Note: the PDK is modified. The flow below ran on ASAP7 with modified .lib files, in which the cells' delays, pin capacitances and power were randomly rescaled. The results are therefore not those of the original ASAP7. The other PDK files (.lef, .gds, wire RC) are unchanged.

### src/rtl/alu_seq.sv
// Registered ALU with start/busy/done handshake, Z/C/N/V flags and logical right shift.
// Define ALU_MUL_EN to include the iterative shift-add multiplier (op 010); otherwise op 010 returns 0.
module alu_seq #(
    parameter int W = 8
) (
    input  logic         clk,
    input  logic         rst_n,
    input  logic         start,
    input  logic [2:0]   op,
    input  logic [W-1:0] X,
    input  logic [W-1:0] Y,
    output logic [W-1:0] F,
    output logic [3:0]   flags,
    output logic         busy,
    output logic         done
);

    localparam int SW = $clog2(W);

    localparam logic [2:0] OP_ADD = 3'b000;
    localparam logic [2:0] OP_SUB = 3'b001;
    localparam logic [2:0] OP_MUL = 3'b010;
    localparam logic [2:0] OP_SHR = 3'b011;
    localparam logic [2:0] OP_NOT = 3'b100;
    localparam logic [2:0] OP_AND = 3'b101;
    localparam logic [2:0] OP_OR  = 3'b110;
    localparam logic [2:0] OP_XOR = 3'b111;

    logic [W:0]    add_full;
    logic [W:0]    sub_full;
    logic [SW-1:0] sh_amt;
    logic [W-1:0]  sc_res;
    logic          sc_c;
    logic          sc_v;
    logic [3:0]    sc_flags;

    assign add_full = {1'b0, X} + {1'b0, Y};
    assign sub_full = {1'b0, X} - {1'b0, Y};
    assign sh_amt   = Y[SW-1:0];

    // Result and flags for every op that completes in one cycle; op 010 yields 0 here.
    always_comb begin
        sc_res = '0;
        sc_c   = 1'b0;
        sc_v   = 1'b0;
        case (op)
            OP_ADD: begin
                sc_res = add_full[W-1:0];
                sc_c   = add_full[W];
                sc_v   = (X[W-1] == Y[W-1]) && (add_full[W-1] != X[W-1]);
            end
            OP_SUB: begin
                sc_res = sub_full[W-1:0];
                sc_c   = sub_full[W];
                sc_v   = (X[W-1] != Y[W-1]) && (sub_full[W-1] != X[W-1]);
            end
            OP_MUL: begin
                sc_res = '0;
            end
            OP_SHR: begin
                sc_res = X >> sh_amt;
                // Carry is the last bit shifted out, X[s-1]; the index wraps harmlessly when s=0.
                sc_c   = (sh_amt != '0) ? X[sh_amt - SW'(1)] : 1'b0;
            end
            OP_NOT: sc_res = ~X;
            OP_AND: sc_res = X & Y;
            OP_OR:  sc_res = X | Y;
            OP_XOR: sc_res = X ^ Y;
            default: sc_res = '0;
        endcase
    end

    assign sc_flags = {(sc_res == '0), sc_c, sc_res[W-1], sc_v};

`ifdef ALU_MUL_EN
    localparam logic [0:0] ST_IDLE = 1'b0;
    localparam logic [0:0] ST_MUL  = 1'b1;
    localparam logic [SW-1:0] LAST_STEP = SW'(W - 1);

    logic [0:0]     state_reg;
    logic [2*W-1:0] mcand_reg;
    logic [2*W-1:0] acc_reg;
    logic [2*W-1:0] acc_next;
    logic [W-1:0]   mplier_reg;
    logic [SW-1:0]  count_reg;

    assign acc_next = mplier_reg[0] ? (acc_reg + mcand_reg) : acc_reg;

    always_ff @(posedge clk or negedge rst_n) begin
        if (!rst_n) begin
            state_reg  <= ST_IDLE;
            mcand_reg  <= '0;
            acc_reg    <= '0;
            mplier_reg <= '0;
            count_reg  <= '0;
            F          <= '0;
            flags      <= 4'b0000;
            done       <= 1'b0;
        end else begin
            done <= 1'b0;
            case (state_reg)
                ST_IDLE: begin
                    if (start) begin
                        if (op == OP_MUL) begin
                            mcand_reg  <= {{W{1'b0}}, X};
                            mplier_reg <= Y;
                            acc_reg    <= '0;
                            count_reg  <= '0;
                            state_reg  <= ST_MUL;
                        end else begin
                            F     <= sc_res;
                            flags <= sc_flags;
                            done  <= 1'b1;
                        end
                    end
                end
                ST_MUL: begin
                    acc_reg    <= acc_next;
                    mcand_reg  <= mcand_reg << 1;
                    mplier_reg <= mplier_reg >> 1;
                    count_reg  <= count_reg + SW'(1);
                    // Final partial product is folded in combinationally so the result lands on step W.
                    if (count_reg == LAST_STEP) begin
                        F         <= acc_next[W-1:0];
                        flags     <= {(acc_next[W-1:0] == '0), (acc_next[2*W-1:W] != '0),
                                      acc_next[W-1], 1'b0};
                        done      <= 1'b1;
                        state_reg <= ST_IDLE;
                    end
                end
                default: state_reg <= ST_IDLE;
            endcase
        end
    end

    assign busy = (state_reg == ST_MUL);
`else
    always_ff @(posedge clk or negedge rst_n) begin
        if (!rst_n) begin
            F     <= '0;
            flags <= 4'b0000;
            done  <= 1'b0;
        end else begin
            done <= 1'b0;
            if (start) begin
                F     <= sc_res;
                flags <= sc_flags;
                done  <= 1'b1;
            end
        end
    end

    assign busy = 1'b0;
`endif

endmodule
### config.mk
export PLATFORM = asap7
export DESIGN_NAME = alu_seq
export DESIGN_NICKNAME = d
export VERILOG_FILES = /design/src/rtl/alu_seq.sv
export SDC_FILE = /design/constraint.sdc
export NUM_CORES = 1
export LEC_CHECK = 0
export ABC_AREA = 1
export ABC_CLOCK_PERIOD_IN_PS = 356
export BC_NLDM_LIB_FILES = /design/modified/asap7sc7p5t_AO_RVT_FF_nldm_211120.lib /design/modified/asap7sc7p5t_INVBUF_RVT_FF_nldm_220122.lib /design/modified/asap7sc7p5t_OA_RVT_FF_nldm_211120.lib /design/modified/asap7sc7p5t_SIMPLE_RVT_FF_nldm_211120.lib /design/modified/asap7sc7p5t_SEQ_RVT_FF_nldm_220123.lib
export BUFFER_PORTS_ARGS = -buffer_cell BUFx4_ASAP7_75t_R
export CAP_MARGIN = 20
export CORE_AREA = 1 1 12 12.2
export CORNER = BC
export DETAILED_ROUTE_END_ITERATION = 12
export DIE_AREA = 0 0 13 13.2
export GPL_ROUTABILITY_DRIVEN = 1
export PLACE_DENSITY = 0.47
export RECOVER_POWER = 25
export SLEW_MARGIN = 20
export SYNTH_ARGS = -nofsm -noshare
export SYNTH_HDL_FRONTEND = slang
export SYNTH_SLANG_ARGS = --single-unit
### constraint.sdc
# times in ps, capacitances in fF
create_clock -name clk -period 356 [get_ports clk]
set_input_delay 0 -clock clk [delete_from_list [all_inputs] [get_ports clk]]
set_output_delay 0 -clock clk [all_outputs]
set_load 1 [all_outputs]
### asap7_excerpts/config.mk
# Excerpt of asap7/config.mk
# A value set with ?= is a default, which the design's own settings replace.
export DONT_USE_CELLS          = *x1p*_ASAP7* *xp*_ASAP7*
export DONT_USE_CELLS          += SDF* ICG*
export MIN_ROUTING_LAYER       ?= M2
export MIN_CLK_ROUTING_LAYER   ?= M4
export MAX_ROUTING_LAYER       ?= M7
### asap7_excerpts/tech.lef
# Excerpt of asap7/lef/asap7_tech_1x_201209.lef
LAYER M2
  TYPE ROUTING ;
  DIRECTION HORIZONTAL ;
  WIDTH 0.018 ;
  PITCH 0.045 0.036 ;
END M2
LAYER M3
  TYPE ROUTING ;
  DIRECTION VERTICAL ;
  PITCH 0.036 ;
  WIDTH 0.018 ;
END M3
LAYER M4
  TYPE ROUTING ;
  DIRECTION HORIZONTAL ;
  PITCH 0.048 ;
  WIDTH 0.024 ;
END M4
LAYER M5
  TYPE ROUTING ;
  DIRECTION VERTICAL ;
  PITCH 0.048 ;
  WIDTH 0.024 ;
END M5
LAYER M6
  TYPE ROUTING ;
  DIRECTION HORIZONTAL ;
  PITCH 0.064 ;
  WIDTH 0.032 ;
END M6
LAYER M7
  TYPE ROUTING ;
  DIRECTION VERTICAL ;
  PITCH 0.064 ;
  WIDTH 0.032 ;
  TYPE ROUTING ;
  DIRECTION VERTICAL ;
END M7
# Excerpt of asap7/lef/asap7sc7p5t_28_R_1x_220121a.lef
SITE asap7sc7p5t
  CLASS CORE ;
  SIZE 0.054 BY 0.270 ;
END asap7sc7p5t
### asap7_excerpts/setRC.tcl
# Excerpt of asap7/setRC.tcl
# kohm/um and fF/um, for estimates until the routed wires are extracted.
set_layer_rc -layer M2 -resistance 4.62311E-02 -capacitance 1.84542E-01
set_layer_rc -layer M3 -resistance 3.63251E-02 -capacitance 1.53955E-01
set_layer_rc -layer M4 -resistance 2.03083E-02 -capacitance 1.89434E-01
set_layer_rc -layer M5 -resistance 1.93005E-02 -capacitance 1.71593E-01
set_layer_rc -layer M6 -resistance 1.18619E-02 -capacitance 1.76146E-01
set_layer_rc -layer M7 -resistance 1.25311E-02 -capacitance 1.47030E-01
set_wire_rc -signal -resistance 3.23151E-02 -capacitance 1.73323E-01
set_wire_rc -clock -resistance 5.13971E-02 -capacitance 1.44549E-01
### asap7_excerpts/modified/cells.lib
/* Modified .lib (not the original ASAP7 values) */
/* Excerpt of the modified library that the flow read. It holds, for a selection of cell families,
   the type with the most total area after synthesis (run 1). Some cells of the worst setup path
   after layout (run 1) are included. Some of that path's arcs have their delay table, with only the
   index points near the path's slews and loads. Of an arc's conditions, only those that set its
   delay on the path are kept. Further tables are examples, with their first few index points only.
   All files have the units and conditions of the first. Everything else is left out. */
/* /design/modified/asap7sc7p5t_AO_RVT_FF_nldm_211120.lib (modified) */
library (asap7sc7p5t_AO_RVT_FF_nldm_211120) {
  delay_model : table_lookup;
  capacitive_load_unit (1,ff);
  leakage_power_unit : "1pW";
  time_unit : "1ps";
  voltage_unit : "1V";
  nom_voltage : 0.77;
  lu_table_template (delay_template_7x7_x1) {
    variable_1 : input_net_transition;
    variable_2 : total_output_net_capacitance;
  }
  power_lut_template (power_template_7x7_x1) {
    variable_1 : input_transition_time;
    variable_2 : total_output_net_capacitance;
  }
  cell (AO21x1_ASAP7_75t_R) {
    area : 0.08748;
    leakage_power () {
      value : 187.815;
    }
    pin (Y) {
      direction : output;
      function : "(A1 * A2) + (B)";
      timing () {
        related_pin : "B";
        timing_sense : positive_unate;
        timing_type : combinational;
        when : "(!A1 * A2)";
        cell_fall (delay_template_7x7_x1) {
          index_1 ("5, 10, 20");
          index_2 ("2.88, 5.76");
          values ( \
            "19.494, 25.9278", \
            "20.5219, 26.9656", \
            "22.5057, 28.9525" \
          );
        }
      }
      internal_power () {
        related_pin : "B";
        when : "(!A1 * !A2)";
        rise_power (power_template_7x7_x1) {
          index_1 ("5, 10, 20");
          index_2 ("0.72, 1.44");
          values ( \
            "0.184353, 0.193026", \
            "0.175501, 0.182638", \
            "0.170318, 0.176787" \
          );
        }
      }
    }
    pin (A1) {
      direction : input;
      capacitance : 0.855611;
      rise_capacitance : 0.855611;
      fall_capacitance : 0.844004;
    }
    pin (A2) {
      direction : input;
      capacitance : 0.875159;
      rise_capacitance : 0.875159;
      fall_capacitance : 0.874921;
    }
    pin (B) {
      direction : input;
      capacitance : 0.875559;
      rise_capacitance : 0.865009;
      fall_capacitance : 0.875559;
    }
  }
}
/* /design/modified/asap7sc7p5t_INVBUF_RVT_FF_nldm_220122.lib (modified) */
library (asap7sc7p5t_INVBUF_RVT_FF_nldm_211120) {
  lu_table_template (delay_template_7x7_x1) {
    variable_1 : input_net_transition;
    variable_2 : total_output_net_capacitance;
  }
  cell (BUFx4_ASAP7_75t_R) {
    area : 0.10206;
    pin (Y) {
      direction : output;
      function : "A";
      timing () {
        related_pin : "A";
        timing_sense : positive_unate;
        timing_type : combinational;
        cell_fall (delay_template_7x7_x1) {
          index_1 ("5, 10");
          index_2 ("23.04, 46.08");
          values ( \
            "39.4774, 55.8745", \
            "41.3573, 57.754" \
          );
        }
      }
    }
    pin (A) {
      direction : input;
      capacitance : 0.570327;
      rise_capacitance : 0.570327;
      fall_capacitance : 0.569859;
    }
  }
  cell (BUFx6f_ASAP7_75t_R) {
    area : 0.1458;
    leakage_power () {
      value : 673.199;
    }
    pin (Y) {
      direction : output;
      function : "A";
    }
    pin (A) {
      direction : input;
      capacitance : 1.3065;
      rise_capacitance : 1.3065;
      fall_capacitance : 1.30303;
    }
  }
  cell (INVx1_ASAP7_75t_R) {
    area : 0.04374;
    leakage_power () {
      value : 79.9097;
    }
    pin (Y) {
      direction : output;
      function : "!A";
      timing () {
        related_pin : "A";
        timing_sense : negative_unate;
        timing_type : combinational;
        cell_rise (delay_template_7x7_x1) {
          index_1 ("5, 10, 20");
          index_2 ("0.72, 1.44, 2.88");
          values ( \
            "7.00136, 9.66353, 14.8765", \
            "8.99378, 11.9305, 17.12", \
            "11.8134, 15.7143, 21.861" \
          );
        }
      }
    }
    pin (A) {
      direction : input;
      capacitance : 0.970877;
      rise_capacitance : 0.970823;
      fall_capacitance : 0.970877;
    }
  }
}
/* /design/modified/asap7sc7p5t_OA_RVT_FF_nldm_211120.lib (modified) */
library (asap7sc7p5t_OA_RVT_FF_nldm_211120) {
  lu_table_template (delay_template_7x7_x1) {
    variable_1 : input_net_transition;
    variable_2 : total_output_net_capacitance;
  }
  cell (OA21x2_ASAP7_75t_R) {
    area : 0.10206;
    leakage_power () {
      value : 262.832;
    }
    pin (Y) {
      direction : output;
      function : "(A1 * B) + (A2 * B)";
      timing () {
        related_pin : "A2";
        timing_sense : positive_unate;
        timing_type : combinational;
        cell_fall (delay_template_7x7_x1) {
          index_1 ("20, 40");
          index_2 ("1.44, 2.88, 5.76");
          values ( \
            "32.5703, 36.3124, 42.6015", \
            "39.7468, 43.6448, 50.0861" \
          );
        }
      }
    }
    pin (A1) {
      direction : input;
      capacitance : 0.587439;
      rise_capacitance : 0.579614;
      fall_capacitance : 0.587439;
    }
    pin (A2) {
      direction : input;
      capacitance : 0.616065;
      rise_capacitance : 0.616065;
      fall_capacitance : 0.616;
    }
    pin (B) {
      direction : input;
      capacitance : 0.604505;
      rise_capacitance : 0.604505;
      fall_capacitance : 0.597789;
    }
  }
}
/* /design/modified/asap7sc7p5t_SIMPLE_RVT_FF_nldm_211120.lib (modified) */
library (asap7sc7p5t_SIMPLE_RVT_FF_nldm_250407) {
  lu_table_template (delay_template_7x7) {
    variable_1 : input_net_transition;
    variable_2 : total_output_net_capacitance;
  }
  power_lut_template (power_template_7x7) {
    variable_1 : input_transition_time;
    variable_2 : total_output_net_capacitance;
  }
  cell (AND2x2_ASAP7_75t_R) {
    area : 0.08748;
    cell_leakage_power : 134.343;
    leakage_power () {
      value : 134.343;
    }
    pin (Y) {
      direction : output;
      function : "(A * B)";
    }
    pin (A) {
      direction : input;
      capacitance : 0.774772;
      rise_capacitance : 0.774772;
      fall_capacitance : 0.759303;
    }
    pin (B) {
      direction : input;
      capacitance : 0.790505;
      rise_capacitance : 0.78931;
      fall_capacitance : 0.790505;
    }
  }
  cell (AND2x4_ASAP7_75t_R) {
    area : 0.1458;
    pin (Y) {
      direction : output;
      function : "(A * B)";
      timing () {
        related_pin : "A";
        timing_sense : positive_unate;
        timing_type : combinational;
        cell_fall (delay_template_7x7) {
          index_1 ("20, 40, 80");
          index_2 ("2.88, 5.76");
          values ( \
            "21.7793, 24.299", \
            "27.5552, 30.1902", \
            "35.7653, 38.6002" \
          );
        }
      }
    }
    pin (A) {
      direction : input;
      capacitance : 1.54576;
      rise_capacitance : 1.54576;
      fall_capacitance : 1.51478;
    }
    pin (B) {
      direction : input;
      capacitance : 1.4896;
      rise_capacitance : 1.48696;
      fall_capacitance : 1.4896;
    }
  }
  cell (FAx1_ASAP7_75t_R) {
    area : 0.20412;
    cell_leakage_power : 302.494;
    leakage_power () {
      value : 302.494;
    }
    pin (CON) {
      direction : output;
      function : "(!A * !B) + (!A * !CI) + (!B * !CI)";
      timing () {
        related_pin : "CI";
        timing_sense : negative_unate;
        timing_type : combinational;
        when : "(!A * B)";
        cell_rise (delay_template_7x7) {
          index_1 ("10, 20, 40");
          index_2 ("0.72, 1.44, 2.88");
          values ( \
            "19.0723, 24.0736, 33.8344", \
            "23.0168, 27.9958, 37.7667", \
            "29.4881, 35.5425, 45.8945" \
          );
        }
      }
    }
    pin (SN) {
      direction : output;
      function : "(A * B * !CI) + (A * !B * CI) + (!A * B * CI) + (!A * !B * !CI)";
    }
    pin (A) {
      direction : input;
      capacitance : 2.47237;
      rise_capacitance : 2.47237;
      fall_capacitance : 2.47009;
    }
    pin (B) {
      direction : input;
      capacitance : 2.7128;
      rise_capacitance : 2.70884;
      fall_capacitance : 2.7128;
    }
    pin (CI) {
      direction : input;
      capacitance : 1.99806;
      rise_capacitance : 1.99534;
      fall_capacitance : 1.99806;
    }
  }
  cell (NAND2x1_ASAP7_75t_R) {
    area : 0.08748;
    cell_leakage_power : 127.06;
    leakage_power () {
      value : 127.06;
    }
    pin (Y) {
      direction : output;
      function : "(!A) + (!B)";
      timing () {
        related_pin : "A";
        timing_sense : negative_unate;
        timing_type : combinational;
        cell_fall (delay_template_7x7) {
          index_1 ("10, 20");
          index_2 ("1.44, 2.88");
          values ( \
            "10.1581, 13.8458", \
            "11.8448, 16.054" \
          );
        }
      }
    }
    pin (A) {
      direction : input;
      capacitance : 1.32715;
      rise_capacitance : 1.32715;
      fall_capacitance : 1.28573;
    }
    pin (B) {
      direction : input;
      capacitance : 1.32908;
      rise_capacitance : 1.3271;
      fall_capacitance : 1.32908;
    }
  }
  cell (NOR2x1_ASAP7_75t_R) {
    area : 0.08748;
    cell_leakage_power : 62.3871;
    leakage_power () {
      value : 62.3871;
    }
    pin (Y) {
      direction : output;
      function : "(!A * !B)";
      timing () {
        related_pin : "B";
        timing_sense : negative_unate;
        timing_type : combinational;
        cell_rise (delay_template_7x7) {
          index_1 ("10, 20, 40");
          index_2 ("1.44, 2.88");
          values ( \
            "12.9192, 18.1466", \
            "16.3064, 22.4247", \
            "20.6949, 28.6838" \
          );
        }
      }
      internal_power () {
        related_pin : "B";
        rise_power (power_template_7x7) {
          index_1 ("5, 10, 20");
          index_2 ("0.72, 1.44");
          values ( \
            "0.91496, 0.936105", \
            "0.891451, 0.908986", \
            "0.887296, 0.896194" \
          );
        }
      }
    }
    pin (A) {
      direction : input;
      capacitance : 1.04586;
      rise_capacitance : 1.01064;
      fall_capacitance : 1.04586;
    }
    pin (B) {
      direction : input;
      capacitance : 1.06002;
      rise_capacitance : 1.06002;
      fall_capacitance : 1.05814;
    }
  }
  cell (OR2x2_ASAP7_75t_R) {
    area : 0.08748;
    cell_leakage_power : 234.958;
    leakage_power () {
      value : 234.958;
    }
    pin (Y) {
      direction : output;
      function : "(A) + (B)";
      timing () {
        related_pin : "A";
        timing_sense : positive_unate;
        timing_type : combinational;
        cell_rise (delay_template_7x7) {
          index_1 ("5, 10, 20");
          index_2 ("1.44, 2.88");
          values ( \
            "16.2834, 18.9685", \
            "18.0626, 20.7407", \
            "21.4159, 24.0939" \
          );
        }
      }
    }
    pin (A) {
      direction : input;
      capacitance : 0.620049;
      rise_capacitance : 0.606432;
      fall_capacitance : 0.620049;
    }
    pin (B) {
      direction : input;
      capacitance : 0.617805;
      rise_capacitance : 0.617805;
      fall_capacitance : 0.617189;
    }
  }
  cell (TIEHIx1_ASAP7_75t_R) {
    area : 0.04374;
    cell_leakage_power : 1.46159;
    leakage_power () {
      value : 1.46159;
    }
    pin (H) {
      direction : output;
      function : "1";
    }
  }
  cell (XOR2x2_ASAP7_75t_R) {
    area : 0.16038;
    cell_leakage_power : 402.186;
    leakage_power () {
      value : 402.186;
    }
    pin (Y) {
      direction : output;
      function : "(A * !B) + (!A * B)";
      timing () {
        related_pin : "A";
        timing_sense : positive_unate;
        timing_type : combinational;
        when : "!B";
        cell_fall (delay_template_7x7) {
          index_1 ("10, 20");
          index_2 ("1.44, 2.88, 5.76");
          values ( \
            "19.4732, 21.9456, 26.0114", \
            "22.5319, 24.9912, 29.0542" \
          );
        }
      }
    }
    pin (A) {
      direction : input;
      capacitance : 1.30453;
      rise_capacitance : 1.20352;
      fall_capacitance : 1.30453;
    }
    pin (B) {
      direction : input;
      capacitance : 1.41708;
      rise_capacitance : 1.41708;
      fall_capacitance : 1.40851;
    }
  }
}
/* /design/modified/asap7sc7p5t_SEQ_RVT_FF_nldm_220123.lib (modified) */
library (asap7sc7p5t_SEQ_RVT_FF_nldm_220123) {
  lu_table_template (delay_template_7x7) {
    variable_1 : input_net_transition;
    variable_2 : total_output_net_capacitance;
  }
  power_lut_template (passive_power_template_7x1) {
    variable_1 : input_transition_time;
  }
  cell (DFFASRHQNx1_ASAP7_75t_R) {
    area : 0.37908;
    leakage_power () {
      value : 274.566;
    }
    pin (QN) {
      direction : output;
      function : "IQN";
      timing () {
        related_pin : "CLK";
        timing_sense : non_unate;
        timing_type : rising_edge;
        cell_rise (delay_template_7x7) {
          index_1 ("5, 10");
          index_2 ("0.72, 1.44");
          values ( \
            "43.2244, 47.3567", \
            "44.997, 49.1412" \
          );
        }
      }
    }
    pin (CLK) {
      direction : input;
      capacitance : 0.639003;
      rise_capacitance : 0.639003;
      fall_capacitance : 0.638757;
      internal_power () {
        when : "(!D * !RESETN * !SETN * !QN)";
        rise_power (passive_power_template_7x1) {
          index_1 ("5, 10, 20");
          values ( \
            "0.545235, 0.537346, 0.529704" \
          );
        }
      }
    }
    pin (D) {
      direction : input;
      capacitance : 0.791755;
      rise_capacitance : 0.791755;
      fall_capacitance : 0.788049;
    }
    pin (RESETN) {
      direction : input;
      capacitance : 1.01969;
      rise_capacitance : 1.01969;
      fall_capacitance : 1.01638;
    }
    pin (SETN) {
      direction : input;
      capacitance : 1.47886;
      rise_capacitance : 1.47588;
      fall_capacitance : 1.47886;
    }
    ff (IQN,IQNN) {
      clear : "!SETN";
      clocked_on : "CLK";
      next_state : "!D";
      preset : "!RESETN";
    }
  }
}
The following results are with the modified .lib, not the original.
# The excerpt's cells in the synthesized netlist (run 1)
# synth_cell_usage
cell_type,n,area_um2
DFFASRHQNx1,12,4.549
AO21x1,35,3.062
NOR2x1,33,2.887
NAND2x1,30,2.624
XOR2x2,10,1.604
AND2x2,15,1.312
INVx1,28,1.225
BUFx6f,6,0.875
FAx1,3,0.612
OA21x2,6,0.612
AND2x4,4,0.583
OR2x2,6,0.525
TIEHIx1,1,0.044
types not in the excerpt (28),114,14.944
all cells,303,35.459

# Cell delays on the worst setup path of the routed design (run 1)
# Extracted parasitics: loads include the wires, and delays are computed at the effective capacitance, not at the whole load.
# layout_launch
path_kind,input port to flip-flop
port_arrival_ps,0.0
# layout_path_arcs
cell_type,pins,edge_in_out,input_wire_delay_ps,input_slew_ps,load_fF,cell_delay_ps,t_out_ps
BUFx4,A -> Y,fall -> fall,0.0,0.1,23.09,35.8,35.9
AND2x4,A -> Y,fall -> fall,2.7,44.4,4.81,30.1,68.7
AO21x1,B -> Y,fall -> fall,0.3,12.3,3.75,22.6,91.6
AO21x1,A1 -> Y,fall -> fall,0.5,21.9,3.82,25.2,117.3
FAx1,CI -> CON,fall -> rise,0.3,21.3,2.03,32.5,150.2
NOR2x1,A -> Y,rise -> fall,0.2,50.7,1.76,26.6,176.9
OA21x2,A2 -> Y,fall -> fall,0.1,29.7,1.39,35.9,212.9
XOR2x2,A -> Y,fall -> fall,0.1,12.9,1.60,20.6,233.6
AOI21x1,A2 -> Y,fall -> rise,0.1,9.0,1.36,9.5,243.2
NAND2x1,A -> Y,rise -> fall,0.1,13.6,2.30,12.9,256.2
NOR2x1,B -> Y,fall -> rise,0.4,22.1,1.62,17.5,274.1
AO31x2,A3 -> Y,rise -> rise,0.1,22.5,0.84,15.8,290.0
# layout_path_end
arrival_time_ps,290.0
required_time_ps,384.5
setup_slack_ps,94.4

The following results are with the modified .lib, not the original.
==> results.md, run 1 <==
- Status: finished, final reports clean
- DP Area: between 30 and 40 sq um
- Port bufs: 34
- Max H-tree Level: 1
- Switching Power: ~0.13 mW
- Root Driver: BUFx4
- Synth top area cells: DFFASRHQNx1, AO21x1, NOR2x1
- Fmax: 3823 MHz
- Commonest cells post-synth: AO21x1, NOR2x1, NAND2x1, INVx1, AOI21x1
- Std cell rows: slightly above 40
- Number of global-route vias before repair: 2,489
- Comb power frac: 0.627
- Measured slew at the worst slew-check pin: between 60 and 70 ps
- Final min period: 261.6 ps
- Power per cell area: 8226 nW/um^2
- CTS tree: done
- FILL cells: 618
- Fraction of layout cells with a size suffix above 1: 0.3801
- Detail Placement HPWL: roughly 670 um
- M2 Wirelength: about 330 um
- Max Cap Viol: 0
- Synth warn: 1
- Maximum vdd drop: around 3400 uV
- Pin count of the biggest net entering global routing: 18
- CP startpoint kind: input port
- Vias per inst: between 6 and 7
- Global route overflow: 0
- Detailed Routing Iterations Pass 1: 2
- Routed vias: 2,580
- Final Wtd Congestion: roughly 0.53
- DIE AREA: approximately 170 sq um
- Internal power: 0.2034 mW
- Clk Latency, worst-skew pair: 43 ps
- Routed Antenna Nets: 0
- Setup_tns: 0 ps
- Final count of pins violating max slew: 0
- Hold Path Class: input port to async pin
- Total Power: 0.3322 mW
- Sequential area share after synthesis: 0.1283
- LEAKAGE: 47.96 nW
- Count leader, synth: AO21x1
- Core footprint: 121.3 sq um
- Tcrit/Tclk final: 0.7347
- Clock power share: 0.126
- Hold Vio Cnt, Final: 0
- I/O pins: 36
- Die height: approximately 13 um
- CP max FO: 16
- Worst EP required: 384 ps
- Layout area overhead: 13.90%
- CTS sink count: 12
- Total Nets Final: 369
- Ant. Diodes: 0
- Asr flop ratio synth: 1.000
- Syn Inst Count: 303
- Synth Cell Area: about 35 sq um
- CTS Buffer Depth: 2
- Post-Route WL: 785 um
- Final setup viols: 0
- Number of remaining DRC errors: 0
- First-pass GRT wire length: roughly 1200 um
- Die Width: 13 um
- Setup Skew: 0 ps
- Dominant synthesized flop cell: DFFASRHQNx1
- Clk slew on worst S/H paths: 15 ps
- M4 routed WL: 49 um
- Worst setup EP type: register
- Max-slew headroom: 0.7835
- WS Path Type: input port to register
- Share of the synthesized area in the top cell type: 0.1283
- Yosys top cell by area: DFFASRHQNx1
- Initial Util: 0.2922
- M3 wire len: around 390 um
- Seq pwr share: 0.247
- Post-CTS setup buffer count: 0
- CP Data Arrival Time: 290 ps
- Yosys cell types: 41
- Initial DRC Count: 41
- GRT Overall Usage: 0.05651
- Net Sw Frac: 0.3877
- Drt wl/cell: between 1.5 and 2 um
- FF+latch count, synth: 12
- Syn_area_per_cell: 0.1170 sq um
- Post-route design area: 40.39 sq um
- Unrepaired setup endpoints after global routing: no
- CTS Buf Count: 3
routing by layer:
metal,vias up,global-route usage,part of all wire
M7,-,0,0
M6,0,0,0
M5,0,0.01132,0.020
M4,16,0.01085,0.062
M3,105,0.1173,0.50
M2,1412,0.1339,0.41
M1,1047,-,-
layout by cell type (no fill, tap or decap), types with 3 or more instances in the layout:
cell type,instances
AOI22x1,9
NAND3x1,3
XNOR2x2,3
NOR2x1,33
FAx1,3
AND2x2,15
TIEHIx1,12
AND2x4,4
OR2x2,6
OAI21x1,4
BUFx4,37
DFFASRHQNx1,12
NAND2x1,30
INVx3,4
XOR2x2,10
INVx2,7
AND3x1,3
OA21x2,6
NOR2x2,8
AOI21x1,22
AO21x1,35
NAND2x2,8
BUFx2,7
AO31x2,3
AOI211x1,5
AO22x1,7
INVx1,28
flip-flops by register name (all words and copies together) (netlist names):
name   flops
F          7
flags      4
done       1
power groups by stage:
| stage | registers (mW) | clock network, mW | logic, mW |
|---|---|---|---|
| after floorplan | 0.0833 | 0 | 0.176 |
| after global placement | 0.0836 | 0 | 0.207 |
| after detailed placement | 0.0837 | 0 | 0.207 |
| after CTS | 0.0821 | 0.0432 | 0.209 |
| after global routing | 0.0824 | 0.0446 | 0.217 |
| final | 0.0820 | 0.0420 | 0.208 |
final cells by class:
type,instances,area [sq um],share of cell area
Timing Repair Buffer,43,4.155,0.1029
Tap cell,82,2.391,0.05921
Tie cell,13,0.5686,0.01408
Sequential cell,12,4.549,0.1126
Multi-Input combinational cell,229,26.19,0.6484
Inverter,42,2.231,0.05523
Clock buffer,3,0.3062,0.007581
worst max-delay path: stages:
cell and delay, ps:
BUFx4 36, AND2x4 30, AO21x1 23, AO21x1 25
FAx1 32, NOR2x1 27, OA21x2 36, XOR2x2 21
AOI21x1 9, NAND2x1 13, NOR2x1 18, AO31x2 16
final timing paths:
kind	start	endpoint	slack, ps	depth (start not counted)
setup reg to reg	flags[1]	flags[1]	244	3
hold reg to reg	flags[0]	flags[0]	47	1
hold / removal	rst_n	done	7	4
setup / recovery	Y[0]	flags[3]	94	12
min in group clk	X[0]	F[0]	10	5
max in group asynchronous	rst_n	F[5]	335	4
repair_timing:
action	CTS	global route
hold endpoints to repair	19	0
hold buffers	7	0
gates resized for setup	0	0
kinds of logic after synthesis:
logic type,after synthesis,synth area share
xor gates and xnor gates,14,0.06373
and+or+nand+nor,113,0.3273
AOI/OAI and AO/OA,99,0.3302
other,2,0.002467
buffers and inverters,60,0.1308
adders and majority gates,3,0.01727
DFF,12,0.1283
per-stage QoR:
step | setup WS [ps] | instances | hold WS [ps] | util
floorplan | 90.44 | 314 | -19.78 | -
global placement | 53.16 | 414 | 9.159 | 0.3261
detailed placement | 50.49 | 414 | 9.251 | 0.3261
CTS | 96.32 | 424 | 6.813 | 0.3328
global route | 87.09 | 424 | 7.058 | 0.3328
finish | 94.44 | 424 | 7.200 | 0.3328
Power figures use the tool's default switching activity.
==> run 2: changes to the inputs <==
--- a/config.mk
+++ b/config.mk
@@ -6,7 +6,7 @@
 export NUM_CORES = 1
 export LEC_CHECK = 0
 export ABC_AREA = 1
-export ABC_CLOCK_PERIOD_IN_PS = 356
+export ABC_CLOCK_PERIOD_IN_PS = 260
 export BC_NLDM_LIB_FILES = /design/modified/asap7sc7p5t_AO_RVT_FF_nldm_211120.lib /design/modified/asap7sc7p5t_INVBUF_RVT_FF_nldm_220122.lib /design/modified/asap7sc7p5t_OA_RVT_FF_nldm_211120.lib /design/modified/asap7sc7p5t_SIMPLE_RVT_FF_nldm_211120.lib /design/modified/asap7sc7p5t_SEQ_RVT_FF_nldm_220123.lib
 export BUFFER_PORTS_ARGS = -buffer_cell BUFx4_ASAP7_75t_R
 export CAP_MARGIN = 20
==> constraint.sdc (replaced) <==
# times in ps, capacitances in fF
create_clock -name clk -period 260 [get_ports clk]
set_input_delay 0 -clock clk [delete_from_list [all_inputs] [get_ports clk]]
set_output_delay 0 -clock clk [all_outputs]
set_load 1 [all_outputs]
The following results are with the modified .lib, not the original.
==> results.md, run 2 (synthesized netlist as in run 1, its figures left out) <==
- DIE AREA: 171.6 sq um
- LEAKAGE: 52.54 nW
- Worst EP required: between 200 and 300 ps
- Clk Latency, worst-skew pair: 44 ps
- Clk slew on worst S/H paths: 16 ps
- CP startpoint kind: input port
- I/O pins: 36
- Largest register by flop count: F
- Fmax: 4400 MHz
- Ant. Diodes: 0
- Hold WS: 5.587 ps
- Std cell rows: between 40 and 50
- Max stage delay on crit path: between 60 and 70 ps
- Unrepaired setup endpoints after global routing: no
- Die Width: 13 um
- Number of global-route vias before repair: 2,560
- Port bufs: 34
- CTS Buffer Depth: 2
- FILL cells: roughly 630
- Final min period: 227.3 ps
- CP max FO: 3
- CTS Buf Count: 3
- GRT Overall Usage: 0.05667
- R2r setup slk: 148 ps
- Root Driver: BUFx4
- Total Nets Final: slightly below 400
- Routed vias: between 2,000 and 3,000
- Final count of pins violating max slew: 0
- CTS sink count: 12
- Hold Path Class: input port to async pin
- Detail Placement HPWL: between 600 and 700 um
- Final Wtd Congestion: 0.5414
- Max Cap Viol: 0
- Initial Util: 0.2922
- Final setup viols: 0
- Maximum vdd drop: 6193 uV
- Hold Vio Cnt, Final: 0
- Worst setup EP type: register
- Layout Utilization: 0.3510
- Drt wl/cell: 1.763 um
- Most frequent cells in the layout: BUFx4, AO21x1, NOR2x1, NAND2x1, INVx1
- Biggest regs: F (7), flags (4), done (1)
- Post-cts resize count: 0
- Layout area overhead: 20.11%
- Detailed Routing Iterations Pass 1: 3
- Slowest CP cell: FAx1
- Critical path, cell by cell: BUFx4 > INVx1 > NAND2x1 > INVx1 > FAx1 > OA21x2 > AO21x1 > NOR2x1 > AO31x2 > NAND2x1 > NOR2x1 > AO31x2
- CTS tree: done
- Worst path bufs/invs: 3
- Most common cell after layout, fill and taps aside: BUFx4
- Vias per inst: 5.893
- Setup Skew: 0 ps
- CP Data Arrival Time: 257 ps
- Power per cell area: 11,500 nW/um^2
- Max FFs per register: 7
- Post-Route WL: 788 um
- Fraction of layout cells with a size suffix above 1: 0.4219
- First-pass GRT wire length: 1257 um
- Routed Antenna Nets: 0
- Global route overflow: 0
- WS Path Type: input port to register
- Core footprint: roughly 120 sq um
- Initial DRC Count: 50
- Tcrit/Tclk final: 0.8741
- Number of remaining DRC errors: 0
- Pin count of the biggest net entering global routing: 13
- Max H-tree Level: 1
- Status: finished, final reports clean
- Family with the most delay on the worst path: compound AO/OA/AOI/OAI gates
- Measured slew at the worst slew-check pin: 61.55 ps
- Max-slew headroom: 0.8077
- Die height: 13.20 um
==> run 2: changes by cell type in the layout (fill, tap and decap cells not counted), sizes merged <==
cell / change
BUF: +23
==> run 2: per-layer routing <==
layer  vias up  share of wire  GRT usage  routed length (um)
M1        1092              -          -                   -
M2        1423           0.43     0.1377                 342
M3         101           0.49     0.1154                 383
M4          18          0.060    0.01038                  47
M5           0          0.019    0.01108                  15
M6           0              0          0                   0
M7           -              0          0                   0
==> run 2: final cells by class <==
type                            instances  area (sq um)  area share
Clock buffer                            4        0.4520     0.01061
Inverter                               42         2.231     0.05238
Multi-Input combinational cell        229         26.20      0.6152
Sequential cell                        12         4.549      0.1068
Tap cell                               82         2.391     0.05615
Tie cell                               13        0.5686     0.01335
Timing Repair Buffer                   65         6.197      0.1455
==> run 2: what timing repair did <==
item	in CTS	in global routing
hold buffers	7	0
setup endpoints to repair	0	0
setup buffers	0	0
endpoints found under the hold margin	20	0
==> run 2: worst paths after layout <==
path / from / end / depth (start not counted)
setup / recovery: X[0] / flags[3] / 12
hold / removal: rst_n / done / 4
setup reg to reg: flags[1] / flags[1] / 3
hold reg to reg: flags[0] / flags[0] / 1
max in group asynchronous: rst_n / F[6] / 4
min in group clk: X[7] / flags[2] / 5
==> run 2: tightest hold or removal path, cell delays in order <==
cell	delay, ps
BUFx2	12
BUFx2	14
BUFx4	19
BUFx2	33
==> run 2: power by group <==
part	switching [mW]	total, mW	internal [mW]	leakage, nW
Clock	0.0276	0.0766	0.0490	0.926
Sequential	0.00574	0.112	0.107	1.97
Combinational	0.149	0.301	0.152	49.7
Total	0.182	0.490	0.308	52.5
==> run 2: per-stage QoR <==
step / setup slack, ps / setup TNS, ps / std cells / area (sq um) / total power, mW
global placement: -10.62 / -10.62 / 436 / 41.63 / 0.4144
CTS: 32.82 / 0 / 447 / 42.59 / 0.4931
finish: 32.73 / 0 / 447 / 42.59 / 0.4896
detailed placement: -14.33 / -17.44 / 436 / 41.63 / 0.4147
floorplan: 0.7593 / 0 / 314 / 35.95 / 0.3561
global route: 22.31 / 0 / 447 / 42.59 / 0.5062
==> run 3: changes to the inputs <==
--- a/config.mk
+++ b/config.mk
@@ -6,7 +6,7 @@
 export NUM_CORES = 1
 export LEC_CHECK = 0
 export ABC_AREA = 1
-export ABC_CLOCK_PERIOD_IN_PS = 260
+export ABC_CLOCK_PERIOD_IN_PS = 230
 export BC_NLDM_LIB_FILES = /design/modified/asap7sc7p5t_AO_RVT_FF_nldm_211120.lib /design/modified/asap7sc7p5t_INVBUF_RVT_FF_nldm_220122.lib /design/modified/asap7sc7p5t_OA_RVT_FF_nldm_211120.lib /design/modified/asap7sc7p5t_SIMPLE_RVT_FF_nldm_211120.lib /design/modified/asap7sc7p5t_SEQ_RVT_FF_nldm_220123.lib
 export BUFFER_PORTS_ARGS = -buffer_cell BUFx4_ASAP7_75t_R
 export CAP_MARGIN = 20
==> constraint.sdc (replaced) <==
# times in ps, capacitances in fF
create_clock -name clk -period 230 [get_ports clk]
set_input_delay 0 -clock clk [delete_from_list [all_inputs] [get_ports clk]]
set_output_delay 0 -clock clk [all_outputs]
set_load 1 [all_outputs]
The following results are with the modified .lib, not the original.
==> results.md, run 3 (synthesized netlist as in run 1, its figures left out) <==
- Status: finished, final reports clean
- Most common cell after layout, fill and taps aside: BUFx3
- Reg area: between 4 and 5 sq um
- CTS Buffer Depth: 2
- CTS sink count: 12
- Grt peak-use layer: M2
- Detailed Routing Iterations Pass 1: 4
- Worst setup EP type: register
- I/O pins: 36
- First-pass GRT wire length: 1275 um
- DIE AREA: between 150 and 200 sq um
- Tcrit/Tclk final: 0.9511
- Final count of pins violating max slew: 0
- Grt M2 use: 0.1333
- Vias per inst: 5.794
- Footprint of the multi-input gates: roughly 26 sq um
- Root Driver: BUFx4
- Clk slew on worst S/H paths: about 15 ps
- Routed vias: roughly 2,700
- Hold WS: 7.019 ps
- Post-route design area: 44.12 sq um
- WS Path Type: input port to register
- Biggest regs: F (7), flags (4), done (1)
- Layout Utilization: 0.3636
- FILL cells: between 600 and 700
- DP Area: 43.13 sq um
- Max H-tree Level: 1
- Final min period: 218.7 ps
- Routed Antenna Nets: 0
- Final Wtd Congestion: 0.5265
- Std cell rows: 41
- Global route overflow: 0
- M4 global-route usage: 0.008491
- GRT Overall Usage: 0.05643
- CP startpoint kind: input port
- Hold Vio Cnt, Final: 0
- Number of global-route vias before repair: 2,626
- Die height: between 10 and 15 um
- CTS tree: done
- Measured slew at the worst slew-check pin: 63.06 ps
- Max Cap Viol: 0
- Power per cell area: 12,370 nW/um^2
- Pin count of the biggest net entering global routing: 14
- Setup_tns: 0 ps
- Number of remaining DRC errors: 0
- CP Data Arrival Time: 259 ps
- Port bufs: 34
- Core footprint: 121.3 sq um
- Largest register by flop count: F
- Fraction of layout cells with a size suffix above 1: 0.4569
- Final setup viols: 0
- Max-slew headroom: 0.8029
- Initial DRC Count: 30
- Initial Util: 0.2922
- Drt wl/cell: approximately 1.7 um
- Most frequent cells in the layout: BUFx3, BUFx4, NOR2x1, AO21x1, NAND2x1
- Post-Route WL: 781 um
- Total Power: 0.5459 mW
- Ant. Diodes: 0
- Unrepaired setup endpoints after global routing: no
- CP max FO: 4
- Hold Path Class: input port to async pin
- Detail Placement HPWL: 684.2 um
- Die Width: 13 um
- M3 Use GR: 0.1197
- Depth of the most critical reg-to-reg path: 3
- LEAKAGE: 55.92 nW
- Total Nets Final: 410
- Setup Skew: 0 ps
- CTS Buf Count: 3
- Fmax: roughly 4600 MHz
- Worst EP required: 270 ps
- Layout area overhead: 24.42%
- Max FFs per register: 7
- Clk Latency, worst-skew pair: roughly 43 ps
- Maximum vdd drop: approximately 5400 uV
-- run 3: path summary, 6_finish.rpt --
kind	startpoint	to	slack, ps
max in group asynchronous	rst_n	F[6]	210
max reg2reg	flags[1]	flags[1]	118
min	rst_n	done	7
min in group clk	X[7]	flags[2]	9
max	Y[0]	flags[3]	11
min reg2reg	flags[0]	flags[0]	48
-- run 3: final cells by class --
cell class | instances | area share
Multi-Input combinational cell | 229 | 0.5955
Timing Repair Buffer | 84 | 0.1755
Sequential cell | 12 | 0.1031
Tap cell | 82 | 0.05420
Inverter | 42 | 0.05188
Tie cell | 13 | 0.01289
Clock buffer | 3 | 0.006940
-- run 3: where the power goes --
group          switching [mW]  leakage, nW  total [mW]  internal, mW
clock network          0.0274        0.589      0.0649        0.0374
registers             0.00659         1.97       0.127         0.121
logic                   0.171         53.4       0.354         0.183
-- run 3: per-stage QoR --
stage               setup slack (ps)  instances
finish                         11.25        465
global route                  0.3278        465
CTS                            2.832        464
detailed placement            -42.69        454
global placement              -38.35        454
floorplan                     -18.16        314
-- run 3: routing by layer --
metal  wire length (um)  vias up
M7                    0        -
M5                   15        0
M2                  326     1466
M1                    -     1128
M6                    0        0
M4                   41       16
M3                  397       84
-- run 3: timing repair --
item | 4_1_cts | 5_1_grt
hold buffers | 7 | 0
endpoints found under the hold margin | 19 | 0
endpoints found under the setup margin | 0 | 1
gates resized for setup | 0 | 3
setup buffers | 0 | 1
-- run 3: worst max-delay path, cell delays in order --
cell	delay, ps
BUFx4	24
AND2x4	18
AO21x2	18
AO21x2	20
FAx1	52
INVx1	21
AOI22x1	11
NAND3x1	17
AOI211x1	17
NAND2x1	22
NOR2x1	19
AO31x2	15
